**config.mk**
```make
export PLATFORM = asap7
export DESIGN_NAME = uart_rx
export DESIGN_NICKNAME = d
export VERILOG_FILES = /design/src/rtl/uart_rx.sv
export SDC_FILE = /design/constraint.sdc
export NUM_CORES = 1
export LEC_CHECK = 0
export BUFFER_PORTS_ARGS = -buffer_cell BUFx2_ASAP7_75t_R
export CORE_ASPECT_RATIO = 0.8
export CORE_MARGIN = 1
export CORE_UTILIZATION = 53
export CORNER = BC
export DETAILED_ROUTE_END_ITERATION = 7
export MAX_ROUTING_LAYER = M5
export PLACE_DENSITY = 0.83
export SLEW_MARGIN = 30
export SYNTH_ARGS = -nofsm -noshare
export SYNTH_HDL_FRONTEND = slang
export SYNTH_SLANG_ARGS = --single-unit
```
**constraint.sdc**
```tcl
# times in ps, capacitances in fF
create_clock -name CLK -period 395 [get_ports CLK]
set_input_delay 79 -clock CLK [delete_from_list [all_inputs] [get_ports CLK]]
set_output_delay 79 -clock CLK [all_outputs]
set_load 10 [all_outputs]
```
**src/rtl/uart_rx.sv**
```systemverilog
// rtl/uart_rx.sv - 8N1 asynchronous serial receiver with mid-bit sampling and framing-error strobe
module uart_rx #(
    parameter int CLKS_PER_BIT = 5208
) (
    input  logic       CLK,
    input  logic       RSTn,
    input  logic       iRxPin,
    output logic [7:0] oData,
    output logic       oValid,
    output logic       oFrameErr,
    output logic       oBusy
);

    localparam int          HALF      = CLKS_PER_BIT / 2;
    localparam logic [31:0] HALF_LAST = 32'(HALF - 1);
    localparam logic [31:0] BIT_LAST  = 32'(CLKS_PER_BIT - 1);

    typedef enum logic [2:0] {
        IDLE,
        START,
        DATA,
        STOP,
        WAIT_HIGH
    } state_t;

    state_t      state;
    logic        s1;
    logic        s2;
    logic        rxs;
    logic        rxs_d;
    logic [31:0] baud;
    logic [2:0]  bit_idx;
    logic [7:0]  shift;

    assign rxs = s2;

    // Two-flop synchroniser on the raw pin plus one delayed copy for falling-edge detection.
    // Resetting to 1 matches the idle line, so a reset never fabricates a start edge.
    always_ff @(posedge CLK or negedge RSTn) begin
        if (!RSTn) begin
            s1    <= 1'b1;
            s2    <= 1'b1;
            rxs_d <= 1'b1;
        end else begin
            s1    <= iRxPin;
            s2    <= s1;
            rxs_d <= s2;
        end
    end

    // Frame state machine: start qualification, data shifting, stop check and break hold-off.
    // The baud counter restarts on every state entry and every sample so each sample
    // point is measured from the previous one.
    always_ff @(posedge CLK or negedge RSTn) begin
        if (!RSTn) begin
            state     <= IDLE;
            baud      <= 32'd0;
            bit_idx   <= 3'd0;
            shift     <= 8'h00;
            oData     <= 8'h00;
            oValid    <= 1'b0;
            oFrameErr <= 1'b0;
            oBusy     <= 1'b0;
        end else begin
            oValid    <= 1'b0;
            oFrameErr <= 1'b0;
            baud      <= baud + 32'd1;
            case (state)
                IDLE: begin
                    // Only a genuine 1->0 transition starts a frame; a line already low is ignored.
                    if (rxs_d && !rxs) begin
                        state <= START;
                        baud  <= 32'd0;
                        oBusy <= 1'b1;
                    end
                end
                START: begin
                    if (baud == HALF_LAST) begin
                        baud <= 32'd0;
                        if (!rxs) begin
                            state   <= DATA;
                            bit_idx <= 3'd0;
                        end else begin
                            // Line went back high before mid start bit: treat as noise.
                            state <= IDLE;
                            oBusy <= 1'b0;
                        end
                    end
                end
                DATA: begin
                    if (baud == BIT_LAST) begin
                        baud  <= 32'd0;
                        shift <= {rxs, shift[7:1]};
                        if (bit_idx == 3'd7) begin
                            state <= STOP;
                        end else begin
                            bit_idx <= bit_idx + 3'd1;
                        end
                    end
                end
                STOP: begin
                    if (baud == BIT_LAST) begin
                        baud <= 32'd0;
                        if (rxs) begin
                            oData  <= shift;
                            oValid <= 1'b1;
                            state  <= IDLE;
                            oBusy  <= 1'b0;
                        end else begin
                            oFrameErr <= 1'b1;
                            state     <= WAIT_HIGH;
                        end
                    end
                end
                WAIT_HIGH: begin
                    // Hold off until the line recovers so a break is not read as 0x00 frames.
                    if (rxs) begin
                        state <= IDLE;
                        baud  <= 32'd0;
                        oBusy <= 1'b0;
                    end
                end
                default: begin
                    state <= IDLE;
                    baud  <= 32'd0;
                    oBusy <= 1'b0;
                end
            endcase
        end
    end

endmodule

```
Word-level counts from Yosys, hierarchy flattened
Cells that the tools add are included.
Operators by class
  reductions and logical operators: 10
  bitwise logic cells: 1
  equality and inequality tests: 15
  multipliers: 0
  muxes and demuxes: 30
  add/sub/neg operators: 2
  div/mod/pow operators: 0
  $lt $le $gt $ge: 0
  shift-type cells: 0
Operators by type and width (count)
  2-to-1 mux 32 bit: 4
  case mux 32 bit (4 select lines): 1
  2-to-1 mux 3 bit: 11
  adder 32 x 1 -> 32 bit, second input constant: 1
  == test 32 x 12 -> 1 bit, second input constant: 1
  == test 32 x 13 -> 1 bit, second input constant: 1
  != test 2 bit, second input constant: 8
  case mux 3 bit (5 select lines): 1
  2-to-1 mux 1 bit: 10
  == test 3 x 2 -> 1 bit, second input constant: 2
  == test 3 bit, second input constant: 2
  case mux 3 bit (2 select lines): 1
  AND reduction 6 bit: 1
  case mux 1 bit (5 select lines): 1
  AND reduction 5 bit: 1
  AND reduction 4 bit: 1
  adder 3 x 1 -> 3 bit, second input constant: 1
  == test 3 x 1 -> 1 bit, second input constant: 1
  zero test 3 bit: 1
  AND reduction 3 bit: 1
  2-to-1 mux 2 bit: 1
  AND reduction 2 bit: 1
  nonzero test 2 bit: 1
  OR reduction 2 bit: 1
  other kinds (3): 3
Word-level totals
  bits of input ports: 3
  bits in registers: 60
  ROM bits: 0
  RAM bits: 0
  word-level logic and storage cells: 69
  bits in latches: 0
  output and inout port bits: 11
  memories kept: 0

Logic depth before layout (Yosys ltp)
Gate-level depths: netlist of the first run.
  word-level depth: 4
  depth in mapped cells: 8

Worst setup path before layout of the first run
No wires, ideal clock.
  path type: register to register
  start: register baud[4]
  end: register baud[30]
  cell stages (with the launch flop): 7
  required time: 380.4 ps
  arrival time: 248.0 ps
  setup slack: 132.4 ps
  path through: DFFASRHQNx1 OR5x1 OR3x2 OR3x2 OR5x1 XOR2x2 AND2x4
Between the ends
  cells in the longest elaborated chain, start to end: 3
Ends and longest elaborated chain
  start, declared: RTL line 31  | logic [31:0] baud;
  start signal, assigned: RTL line 67  | baud <= baud + 32'd1;
  adder 32 x 1 -> 32 bit, or another cell as far along: RTL line 67
  2-to-1 mux 32 bit (on tied branches)
  case mux 32 bit (4 select lines) *: RTL line 68  | case (state)
Every way passes the cells marked *; elsewhere a longest branch is shown, timed or not.
A chain may end at the register's enable or synchronous reset.

Worst setup path in the final report of the first run
  start: register baud[0]
  end: register baud[1]
Same word-level chain as after synthesis.

==> results of run 1 <==
placed cells by master, fill, tap and decap left out, types with 8 or more instances in the layout:
cell                     instances
BUFx2_ASAP7_75t_R               26
OAI21x1_ASAP7_75t_R              9
INVx1_ASAP7_75t_R               25
OR2x2_ASAP7_75t_R                8
DFFASRHQNx1_ASAP7_75t_R         60
OA21x2_ASAP7_75t_R               9
OR3x1_ASAP7_75t_R               21
TIEHIx1_ASAP7_75t_R             60
AOI21x1_ASAP7_75t_R             16
OR4x1_ASAP7_75t_R               15
NAND2x1_ASAP7_75t_R             23
AND2x2_ASAP7_75t_R              26
AND3x1_ASAP7_75t_R              29
registers in the layout (all words and copies together), names as in the netlist:
| register | count |
|---|---|
| oData | 8 |
| oBusy | 1 |
| s1 | 1 |
| bit_idx | 3 |
| shift | 8 |
| rxs_d | 1 |
| baud | 32 |
| oValid | 1 |
| state | 3 |
| oFrameErr | 1 |
| rxs | 1 |
synth_stat cells (3+ instances only):
library cell	count
AND2x2_ASAP7_75t_R	26
AND3x1_ASAP7_75t_R	29
AND4x1_ASAP7_75t_R	5
AO21x1_ASAP7_75t_R	4
AOI21x1_ASAP7_75t_R	16
BUFx2_ASAP7_75t_R	11
DFFASRHQNx1_ASAP7_75t_R	60
INVx1_ASAP7_75t_R	25
NAND2x1_ASAP7_75t_R	23
NOR2x1_ASAP7_75t_R	4
NOR3x1_ASAP7_75t_R	3
OA21x2_ASAP7_75t_R	9
OAI21x1_ASAP7_75t_R	9
OR2x2_ASAP7_75t_R	8
OR3x1_ASAP7_75t_R	21
OR4x1_ASAP7_75t_R	15
OR5x1_ASAP7_75t_R	6
XOR2x2_ASAP7_75t_R	6
power by group through the flow:
stage          clock, mW  combinational, mW  sequential (mW)
2_1_floorplan          0              0.169            0.173
3_3_place_gp           0              0.165            0.186
3_5_place_dp           0              0.167            0.186
4_1_cts            0.167              0.168            0.182
5_1_grt            0.174              0.176            0.184
6_report           0.166              0.169            0.182
kinds of logic after synthesis:
family	after synthesis	synth area share, %
and+or+nand+nor	147	31.1
DFF	60	51.2
AOI/OAI and AO/OA	42	10.9
buffers and inverters	36	4.26
xor gates and xnor gates	7	2.53
other	1	0.0984
per-stage QoR:
stage / std cells / instance area (sq um)
2_1_floorplan: 352 / 47.0
6_report: 431 / 50.6
3_3_place_gp: 415 / 49.0
4_1_cts: 431 / 50.6
5_1_grt: 431 / 50.6
3_5_place_dp: 415 / 49.0
per-layer routing:
layer  wire [um]  vias to the layer above  global-route usage (%)
M6             0                        0                       -
M7             0                        -                       -
M2           284                     1613                    18.5
M1             -                     1098                       -
M3           341                      166                    14.0
M5            16                        0                    2.35
M4            64                       16                    2.22
layout make-up:
class | instances | share of cell area, %
Sequential cell | 60 | 44.9
Multi-Input combinational cell | 196 | 39.1
Tie cell | 60 | 5.19
Tap cell | 60 | 3.46
Clock buffer | 16 | 3.14
Inverter | 25 | 2.16
Timing Repair Buffer | 14 | 2.05
worst min path at each step:
stage / endpoint / slack (ps) / cells past startpoint
global placement: rxs / 31 / 1
CTS: s1 / 31 / 1
finish: rxs / 31 / 1
detailed placement: rxs / 32 / 1
global route: s1 / 29 / 1
floorplan: rxs / 31 / 1
worst register-to-register path: stages, from the launching register on:
cell and delay, ps:
DFFASRHQNx1_ASAP7_75t_R 58, OR3x1_ASAP7_75t_R 39, OR5x1_ASAP7_75t_R 39, OA21x2_ASAP7_75t_R 19, OR4x1_ASAP7_75t_R 61, BUFx3_ASAP7_75t_R 41, AND2x2_ASAP7_75t_R 25
==> run summary, run 1 <==
The critical path is of the flip-flop to flip-flop type. The worst-case setup margin in the final layout came out at ~110 ps. After detailed routing, the number of remaining DRC violations is 0. After clock tree synthesis, the clock-pin slew on the worst setup and hold paths is 20 ps. Summed over all instances, the cell type with the most area after synthesis is DFFASRHQNx1_ASAP7_75t_R.

The final clock period utilization by the worst path is slightly above 70%. CTS placed an instance of BUFx2_ASAP7_75t_R at the clock tree root. At the later pin of the worst-skew pair, clock insertion delay measures 45 ps. Of the synthesized area, sequential elements account for between 50% and 60%.

The origin of the worst min-delay path is s1. The floorplan step defined a die boundary enclosing about 120 sq um. The number of vias in the routed layout came out at slightly below 3,000. The per-cell via count in the routed design came out at between 6 and 7.

Walking the worst path, the cells encountered are OR3x1 > OR5x1 > OA21x2 > OR4x1 > BUFx3 > AND2x2. The via count of the first global-routing pass came out at 2,696. In the final design database the tool counted between 300 and 400 nets.

The worst register-to-register path ends at baud[1]. In this run the power spent charging and discharging nets is 201 uW. STA classifies the critical path endpoint as a flip-flop. The clock tree synthesis step divided the H-tree into 3 levels. The hold violation count in the final report came out at 0. For the pin with the worst max-slew slack, the measured transition is about 200 ps. The count of clock tree sinks is 60. The proportion of netlist area held by the largest area contributor came out at about half. The post-CTS setup repair buffer count came out at 0. The number of standard-cell rows in the floorplan came out at 30. The multi-input combinational cell area is roughly 20 sq um. The wire length of the first global-routing pass is between 1000 and 1500 um.

The most critical setup path has its endpoint at baud[1]. The die height came out at between 10 and 15 um. The largest individual stage delay along the critical path comes from the cell OR4x1_ASAP7_75t_R. The wire length per cell came out at between 1.5 and 2 um. The total leakage power is about 23 nW.

The tool flagged a number of max-cap violations equal to 0. Counting flops with an async set or reset pin after synthesis yields a share of 100%. The overall die width came out at about 12 um. The number of instances resized during post-cts repair is 0. Data on the critical path arrives at its endpoint at between 300 and 400 ps. The synthesized cell area came out at between 40 and 50 sq um. The count of inserted antenna diode cells is 0.

The placer congestion estimate is between 0.5 and 0.6. The count of mapped cells out of synthesis is between 200 and 300. The share of cells above drive strength 1 is between 20% and 30%.

The top-level port count came out at 14. The sequential cells in the finished layout cover a total of roughly 23 sq um. The ratio of total power to cell area came out at a little over 10,000 nW/um^2. The final sum of negative setup slack came out at 0 ps. Of the total power, the share spent switching nets is just under 40%. The cell count of the worst reg-to-reg path came out at 6. Together, buffers and inverters on the worst path number 1. The type of the tightest min-delay check is flip-flop to flip-flop. STA classifies the critical path startpoint as a flip-flop.

After synthesis the netlist holds a flip-flop and latch count of 60. The hold-fix buffer count after cts is 0. Entering global routing, the biggest net connects 61 pins. The pre-CTS setup slack is 116 ps. The largest clock skew in the final design came out at 4.25 ps.

Combinational logic is responsible for around 33% of the overall power. The detailed-route wire length came out at approximately 710 um. The clock power share is between 30% and 40%. The total of warnings raised by yosys came out at 1. By area the synthesized netlist is led by DFFASRHQNx1_ASAP7_75t_R (51%), AND3x1_ASAP7_75t_R (5.7%), AND2x2_ASAP7_75t_R (5.1%), NAND2x1_ASAP7_75t_R (4.5%), AOI21x1_ASAP7_75t_R (4.2%). TritonCTS built the clock tree. In this run the tool buffered the top-level ports with 13 buffer cells. IR analysis of the VDD net gives a maximum drop of roughly 0.0038 V. Derived from the worst setup path, the maximum achievable clock frequency is ~3500 MHz. On the worst path, the slowest cell contributes a delay of a little over 60 ps. STA puts the critical path data required time at 435 ps. The post-synthesis average cell area is ~0.15 sq um. For flop-to-flop paths, the worst setup slack is ~110 ps.

The count of different cell masters after synthesis is 28. The half-perimeter wire length after detailed placement came out at 511 um. The detailed router finished its first iteration with 107 violations.

Setup repair after global routing left no endpoint under its margin. Of all nets on the critical path, the largest fanout is 19. The kind of cell with the highest combined delay along the critical path is simple AND/OR/NAND/NOR gates.

The count of fill cells added during filler insertion is between 400 and 500. The iteration count of the initial detailed-routing pass is 4. The startpoint of the most critical setup path is baud[0].

The internal cell power came out at about 320 uW. The global-route usage over all layers came out at approximately a tenth. From synthesis to final layout, the design area changed by 13.8%. The time the final worst path needs with I/O delays and setup is approximately 290 ps. The longest clock path from root to sink contains 2 buffers. The initial core utilization is about 54%. The overall power of the completed layout is 517 uW. The number of buffers created by CTS is 9. The final number of setup-violating endpoints came out at 0. The launch point of the worst reg-to-reg path is baud[0]. The antenna violation net count after detailed routing is 0.

Once layout is complete, the utilization of the core stands at between 60% and 70%. The critical path crosses 6 cells after its start point. Final hold analysis gives a worst-case slack of 31.3 ps. The area of the core is approximately 83 sq um. The run finished with clean final reports. The headroom to the max-slew limit came out at a little under two fifths.

The number of max-slew violations in the final report was 0. After global routing the overflow that remains totals 0. The most used flip-flop cell after synthesis is DFFASRHQNx1_ASAP7_75t_R. The share of total power dissipated in sequential elements is 35.3%.
(Power assumes the default switching activity.)
==> run 2: changes to the inputs <==
clock period = 270 ps   (was 395 ps; I/O delays follow)
==> run 2 against run 1 <==
Design area is 2.8% higher. Clock-buffer cell count is 3 lower. Clock skew is 0.36 ps lower. Critical path type unchanged.
==> run summary, run 2 (synthesis gave the netlist of run 1 again) <==
The post-CTS setup repair buffer count came to 0 (unchanged). The via count of the first global-routing pass came to 2,737 (+1.5%). The count of buffers inserted at the top-level ports came out at 13 (unchanged). The number of max-slew violations in the final report is 0 (unchanged).

The CTS H-tree depth is 3 (unchanged). The run finished with clean final reports. The maximum VDD drop is 0.00487 V (+28%). Setup repair after global routing left no endpoint under its margin. The overall die area came out at 125 sq um (unchanged).

The kind of capture point of the worst setup path is a flip-flop. The number of flip-flops in the largest register is 32 (unchanged). The number of buffers created by CTS came to 9 (unchanged). The hold-fix buffer count after cts came to 0 (unchanged). Tracing the worst setup path back leads to its startpoint at baud[17]. The register with the most flip-flops in the final layout is baud. The top-level port count is 14 (unchanged). The total leakage power is 25.1 nW (+9.7%). The time the final worst path needs with I/O delays and setup is 249 ps (-37.9 ps). The routed length on M3 is 358 um (+5.0%). The wire length of the first global-routing pass came out at 1260 um (+4.3%). The die height is 10.2 um (unchanged). The CTS clock-pin slew for the worst setup and hold paths is 23 ps (+3 ps). The cell count of the worst reg-to-reg path came out at 6 (unchanged).

The pre-CTS setup slack came out at 27.1 ps (-89.0 ps). The worst-case setup margin in the final layout is 21.3 ps (-87.1 ps). The category of the critical setup timing path is flip-flop to flip-flop.

The overall power of the completed layout is 751 uW (+45%). The iteration count of the initial detailed-routing pass came out at 4 (unchanged). Among the stages of the critical path, the cell type that occurs most often is OR5x1_ASAP7_75t_R.

The largest clock skew in the final design came out at 3.89 ps (-0.363 ps). The final number of setup-violating endpoints is 0 (unchanged). The area of the core came out at 82.7 sq um (unchanged). The data arrival time of the critical path came out at 281 ps (-45 ps). The count of routing violations after the opening detailed-route iteration is 57 (-47%). The per-cell via count in the routed design came out at 6.76 (+0.66%). The number of vias in the routed layout came out at 3,027 (+4.6%). The largest net degree at the start of global routing was 36 (-41%).

The number of remaining DRC errors came out at 0 (unchanged). The worst hold path terminates at s1. The setup slack of the most critical reg-to-reg path is 21 ps (-87 ps).

The max capacitance violation total is 0 (unchanged). The required time reported for the critical path endpoint came out at 303 ps (-132 ps). The M4 routed wirelength came out at 75 um (+17%). The net count of the finished layout is 386 (+4.6%).

The uppermost layer routed is M5. The number of standard-cell rows in the floorplan came out at 30 (unchanged). The capture instance of the worst register-to-register path is baud[30]. The final sum of negative setup slack is 0 ps (unchanged). The ratio of total power to cell area came out at 14,400 nW/um^2 (+41%). The remaining global-route overflow is 0 (unchanged). The launch point of the worst reg-to-reg path is baud[17]. The hold violation count in the final report came out at 0 (unchanged). The count of inserted antenna diode cells was 0 (unchanged). The instance count along the most critical hold path was 1 (unchanged). The library cells used most frequently in the layout, excluding fill and tap cells, are DFFASRHQNx1_ASAP7_75t_R (60), TIEHIx1_ASAP7_75t_R (60), AND3x1_ASAP7_75t_R (29).

The headroom to the max-slew limit was 58.4% (+21 points). The highest fanout seen on the critical path is 4 (-15). The path class of the tightest hold or removal check is primary input to flip-flop. The signal on the critical path passes through OR4x1 > OR5x1 > OR3x2 > OR5x1 > XOR2x2 > AND2x4. The actual transition at the worst max-transition pin came out at 133 ps (-67.7 ps). The number of buffers on the longest clock path came to 2 (unchanged).

The largest registers in the layout are baud x32, oData x8, shift x8. TritonCTS built the clock tree. The cell class contributing the biggest share of worst-path delay is simple AND/OR/NAND/NOR gates.

The worst hold path begins at iRxPin. The initial core utilization was 53.8% (unchanged). The post-synthesis to final-layout area growth is 17.0%. The antenna violation net count after detailed routing was 0 (unchanged). The count of clock tree sinks is 60 (unchanged). The master of the slowest instance on the critical path is DFFASRHQNx1_ASAP7_75t_R. STA classifies the critical path startpoint as a flip-flop.

The placer congestion estimate came to 0.606 (+2.0%). The share of cells above drive strength 1 is 26.3% (+3.4 points). The total buffers and inverters traversed by the critical path is 0 (-1). The overall die width is 12.2 um (unchanged).

The half-perimeter wire length after detailed placement came out at 553 um (+8.0%). The buffer type at the clock tree root is BUFx2_ASAP7_75t_R. The maximum frequency from static timing analysis is 4020 MHz (+15%). The final clock period utilization by the worst path is 92.1% (+20 points). The number of instances resized during post-cts repair is 0 (unchanged). The global-route usage over all layers came out at 10.2% (+0.40 points). The sum of routed wire segments on M2 came out at 290 um (+2.1%). The peak per-stage delay on the critical path came out at 53 ps (-8 ps). The detailed-route wire length is 742 um (+5.1%). The wire length per cell came to 1.66 um (+1.1%). The clock insertion delay at the later pin of the skew report came to 45 ps (about the same).
-- run 2: cell types whose count changed in the layout (fill, tap and decap cells not counted), sizes merged --
cell and change:
BUF +14, INV +3
-- run 2: worst max path at each step --
stage	depth (start not counted)	end	slack [ps]
floorplan	6	baud[30]	7
global placement	6	baud[30]	30
detailed placement	6	baud[30]	27
CTS	6	baud[30]	23
global route	6	baud[30]	17
finish	6	baud[30]	21
-- run 2: report_power, final --
part | internal [mW] | leakage [nW] | total (mW) | switching (mW)
logic | 0.113 | 18.0 | 0.270 | 0.157
registers | 0.230 | 6.10 | 0.257 | 0.0276
clock network | 0.101 | 1.02 | 0.224 | 0.123
total | 0.444 | 25.1 | 0.751 | 0.308
-- run 2: worst reg2reg max path, stage by stage, from the launching register on --
cell	delay [ps]
DFFASRHQNx1_ASAP7_75t_R	53
OR4x1_ASAP7_75t_R	34
OR5x1_ASAP7_75t_R	35
OR3x2_ASAP7_75t_R	26
OR5x1_ASAP7_75t_R	44
XOR2x2_ASAP7_75t_R	31
AND2x4_ASAP7_75t_R	13
-- run 2: cell type report --
class,instances,area [sq um]
Clock buffer,13,1.21
Clock inverter,3,0.233
Fill cell,455,30.7
Inverter,25,1.09
Multi-Input combinational cell,196,19.8
Sequential cell,60,22.7
Tap cell,60,1.75
Tie cell,60,2.62
Timing Repair Buffer,31,2.58
-- run 2: stage by stage --
step	cells	hold slack, ps	utilization (%)	cell area [sq um]
2_1_floorplan	352	28.2	-	47.0
3_3_place_gp	432	31.0	61.2	50.6
3_5_place_dp	432	32.2	61.2	50.6
4_1_cts	448	4.69	62.9	52.0
5_1_grt	448	1.93	62.9	52.0
6_report	448	6.02	62.9	52.0
-- run 2: metal layers --
layer,vias to the layer above,GRT usage [%]
M7,-,-
M6,0,-
M5,0,1.97
M4,23,2.70
M3,180,14.7
M2,1692,19.1
M1,1132,-
==> run 3: changes to the inputs <==
CORE_ASPECT_RATIO = 2   (was 0.8)
CORE_MARGIN = 2   (was 1)
==> run 3 against run 2 <==
Critical path depth stayed put. Worst hold slack better by 1.1 ps. Maximum frequency is 3.0% lower. Sequential power is 2% higher. Cell count is 6.7% higher. Worst setup slack worse by 7.7 ps. Clock power is 12% higher. Combinational power hardly changed. Critical path type unchanged.
==> run summary, run 3 (synthesis gave the netlist of run 1 again) <==
The run finished with clean final reports. The top-level port count is 14 (unchanged). The largest net degree at the start of global routing came out at 33 (-8.3%). The share of cells above drive strength 1 is 25.5% (-0.77 points).

STA classifies the critical path endpoint as a flip-flop. The instance count along the most critical hold path is 1 (unchanged). The detailed-route wire length came to 727 um (-2.0%).

The time the final worst path needs with I/O delays and setup came out at 256 ps (+7.69 ps). The total area of sequential cells is 22.7 sq um (unchanged). TritonCTS built the clock tree. The register with the highest flop count is baud.

The antenna violation net count after detailed routing was 0 (unchanged). The number of remaining DRC errors is 0 (unchanged). The initial core utilization is 55.0% (+1.2 points). The count of buffers inserted at the top-level ports was 13 (unchanged). The largest registers in the layout are baud x32, oData x8, shift x8.

The final clock period utilization by the worst path is 94.9% (+2.8 points). The number of flip-flops in the largest register is 32 (unchanged). The half-perimeter wire length after detailed placement came out at 563 um (+2.0%).

The cell count of the worst reg-to-reg path came out at 6 (unchanged). The actual transition at the worst max-transition pin came out at 106 ps (-26.5 ps). The highest fanout seen on the critical path is 6 (+2). The CTS clock-pin slew for the worst setup and hold paths was 14 ps (-9 ps).

The number of standard-cell rows in the floorplan came out at 47 (+57%). The pre-CTS setup slack is 18.4 ps (-8.71 ps). The maximum frequency from static timing analysis came out at 3900 MHz (-3.0%). The number of vias in the routed layout came out at 2,870 (-5.2%).

The category of the critical setup timing path is flip-flop to flip-flop. The type of the tightest min-delay check is primary input to flip-flop. The number of buffers on the longest clock path is 2 (unchanged).

The ratio of total power to cell area came to 14,700 nW/um^2 (+1.8%). The wire length per cell came out at 1.52 um (-8.2%). The max capacitance violation total is 0 (unchanged). The final sum of negative setup slack is 0 ps (unchanged). The hold-fix buffer count after cts came out at 0 (unchanged). The overall die width came out at 10.5 um (-14%). The data arrival time of the critical path is 289 ps (+7 ps).

The per-cell via count in the routed design was 6.00 (-11%). The count of inserted antenna diode cells came to 0 (unchanged). The headroom to the max-slew limit is 66.7% (+8.3 points). The post-CTS setup repair buffer count is 0 (unchanged). The final number of setup-violating endpoints came out at 0 (unchanged). The number of buffers created by CTS came out at 9 (unchanged). The wire length of the first global-routing pass is 1240 um (-1.8%).

Setup repair after global routing left no endpoint under its margin. The top cell types in the final layout, fill and taps aside, are DFFASRHQNx1_ASAP7_75t_R (60), TIEHIx1_ASAP7_75t_R (60), AND3x1_ASAP7_75t_R (29). The hold violation count in the final report was 0 (unchanged). The count of routing violations after the opening detailed-route iteration came out at 41 (-28%). The count of fill cells added during filler insertion is 416 (-8.6%).

The CTS H-tree depth came out at 3 (unchanged). The required time reported for the critical path endpoint came out at 302 ps (about the same). The remaining global-route overflow came out at 0 (unchanged).

The buffer type at the clock tree root is BUFx4_ASAP7_75t_R. The maximum VDD drop is 0.00454 V (-6.7%). The iteration count of the initial detailed-routing pass was 4 (unchanged). The final hold slack is 7.09 ps (+1.06 ps). The total leakage power came out at 25.1 nW (-0.19%). The number of instances resized during post-cts repair came to 0 (unchanged).

The final design utilization came to 65.6% (+2.7 points). The global-route usage over all layers came out at 6.97% (-3.2 points). The multi-input combinational cell area is 19.8 sq um (unchanged).

The worst-case setup margin in the final layout is 13.6 ps (-7.69 ps). The die height was 17.0 um (+66%). The area growth from synthesis to layout is 19.3%. The via count of the first global-routing pass is 2,806 (+2.5%). The overall die area came out at 178 sq um (+42%). The area of the core is 80.9 sq um (-2.2%).

The net count of the finished layout came out at 383 (-0.78%). The placer congestion estimate came out at 0.566 (-6.7%). The count of clock tree sinks came out at 60 (unchanged). The number of max-slew violations in the final report is 0 (unchanged). The nature of the critical path startpoint is a flip-flop. The largest clock skew in the final design is 2.85 ps (-1.03 ps). The clock insertion delay at the later pin of the skew report came out at 45 ps (about the same).
run 3: cell count changes in the layout (fill, tap and decap cells not counted):
| cell | before | now |
|---|---|---|
| BUFx12_ASAP7_75t_R | 1 | 0 |
| INVx3_ASAP7_75t_R | 2 | 1 |
| BUFx2_ASAP7_75t_R | 24 | 15 |
| BUFx6f_ASAP7_75t_R | 1 | 2 |
| INVx4_ASAP7_75t_R | 1 | 0 |
| BUFx8_ASAP7_75t_R | 1 | 3 |
| BUFx3_ASAP7_75t_R | 17 | 13 |
| BUFx4_ASAP7_75t_R | 0 | 9 |
run 3: worst paths after layout:
kind / startpoint / endpoint / slack (ps)
worst max-delay path: baud[0] / baud[30] / 14
min in group asynchronous: RSTn / oBusy / 21
worst max register to register: baud[0] / baud[30] / 14
worst min-delay path: iRxPin / s1 / 7
worst min register to register: s1 / rxs / 31
max in group asynchronous: RSTn / baud[26] / 190
run 3: power breakdown:
| group | leakage (nW) | internal (mW) | switching [mW] |
|---|---|---|---|
| clock | 1.28 | 0.140 | 0.111 |
| combinational | 17.7 | 0.111 | 0.157 |
| sequential | 6.10 | 0.231 | 0.0292 |
| total | 25.1 | 0.483 | 0.297 |
run 3: metal layers:
layer	part of all wire, %	GRT usage, %	vias up	wire (um)
M1	-	-	1125	-
M5	2.5	2.16	0	18
M6	0	-	0	0
M7	0	-	-	0
M3	60	12.7	97	436
M2	32	9.17	1634	236
M4	5.0	1.65	14	36
run 3: area by class of cell:
| cell class | instances | area share (%) |
|---|---|---|
| clock buffer | 14 | 3.00 |
| clock inverter | 1 | 0.138 |
| inverter | 25 | 2.06 |
| multi-input combinational | 196 | 37.3 |
| sequential | 60 | 42.9 |
| tap | 94 | 5.17 |
| tie | 60 | 4.95 |
| timing repair buffer | 28 | 4.48 |
run 3: metrics by stage:
stage,instance area (sq um),instances,power [mW]
detailed placement,51.4,463,0.532
CTS,53.0,478,0.783
finish,53.0,478,0.780
floorplan,47.0,352,0.500
global route,53.0,478,0.808
global placement,51.4,463,0.528
run 3: worst max-delay path: stages, from the launching register on:
cell and delay (ps):
DFFASRHQNx1_ASAP7_75t_R 58, OR5x1_ASAP7_75t_R 38, OR3x2_ASAP7_75t_R 27, OR3x2_ASAP7_75t_R 30
OR5x1_ASAP7_75t_R 45, XOR2x2_ASAP7_75t_R 30, AND2x4_ASAP7_75t_R 13
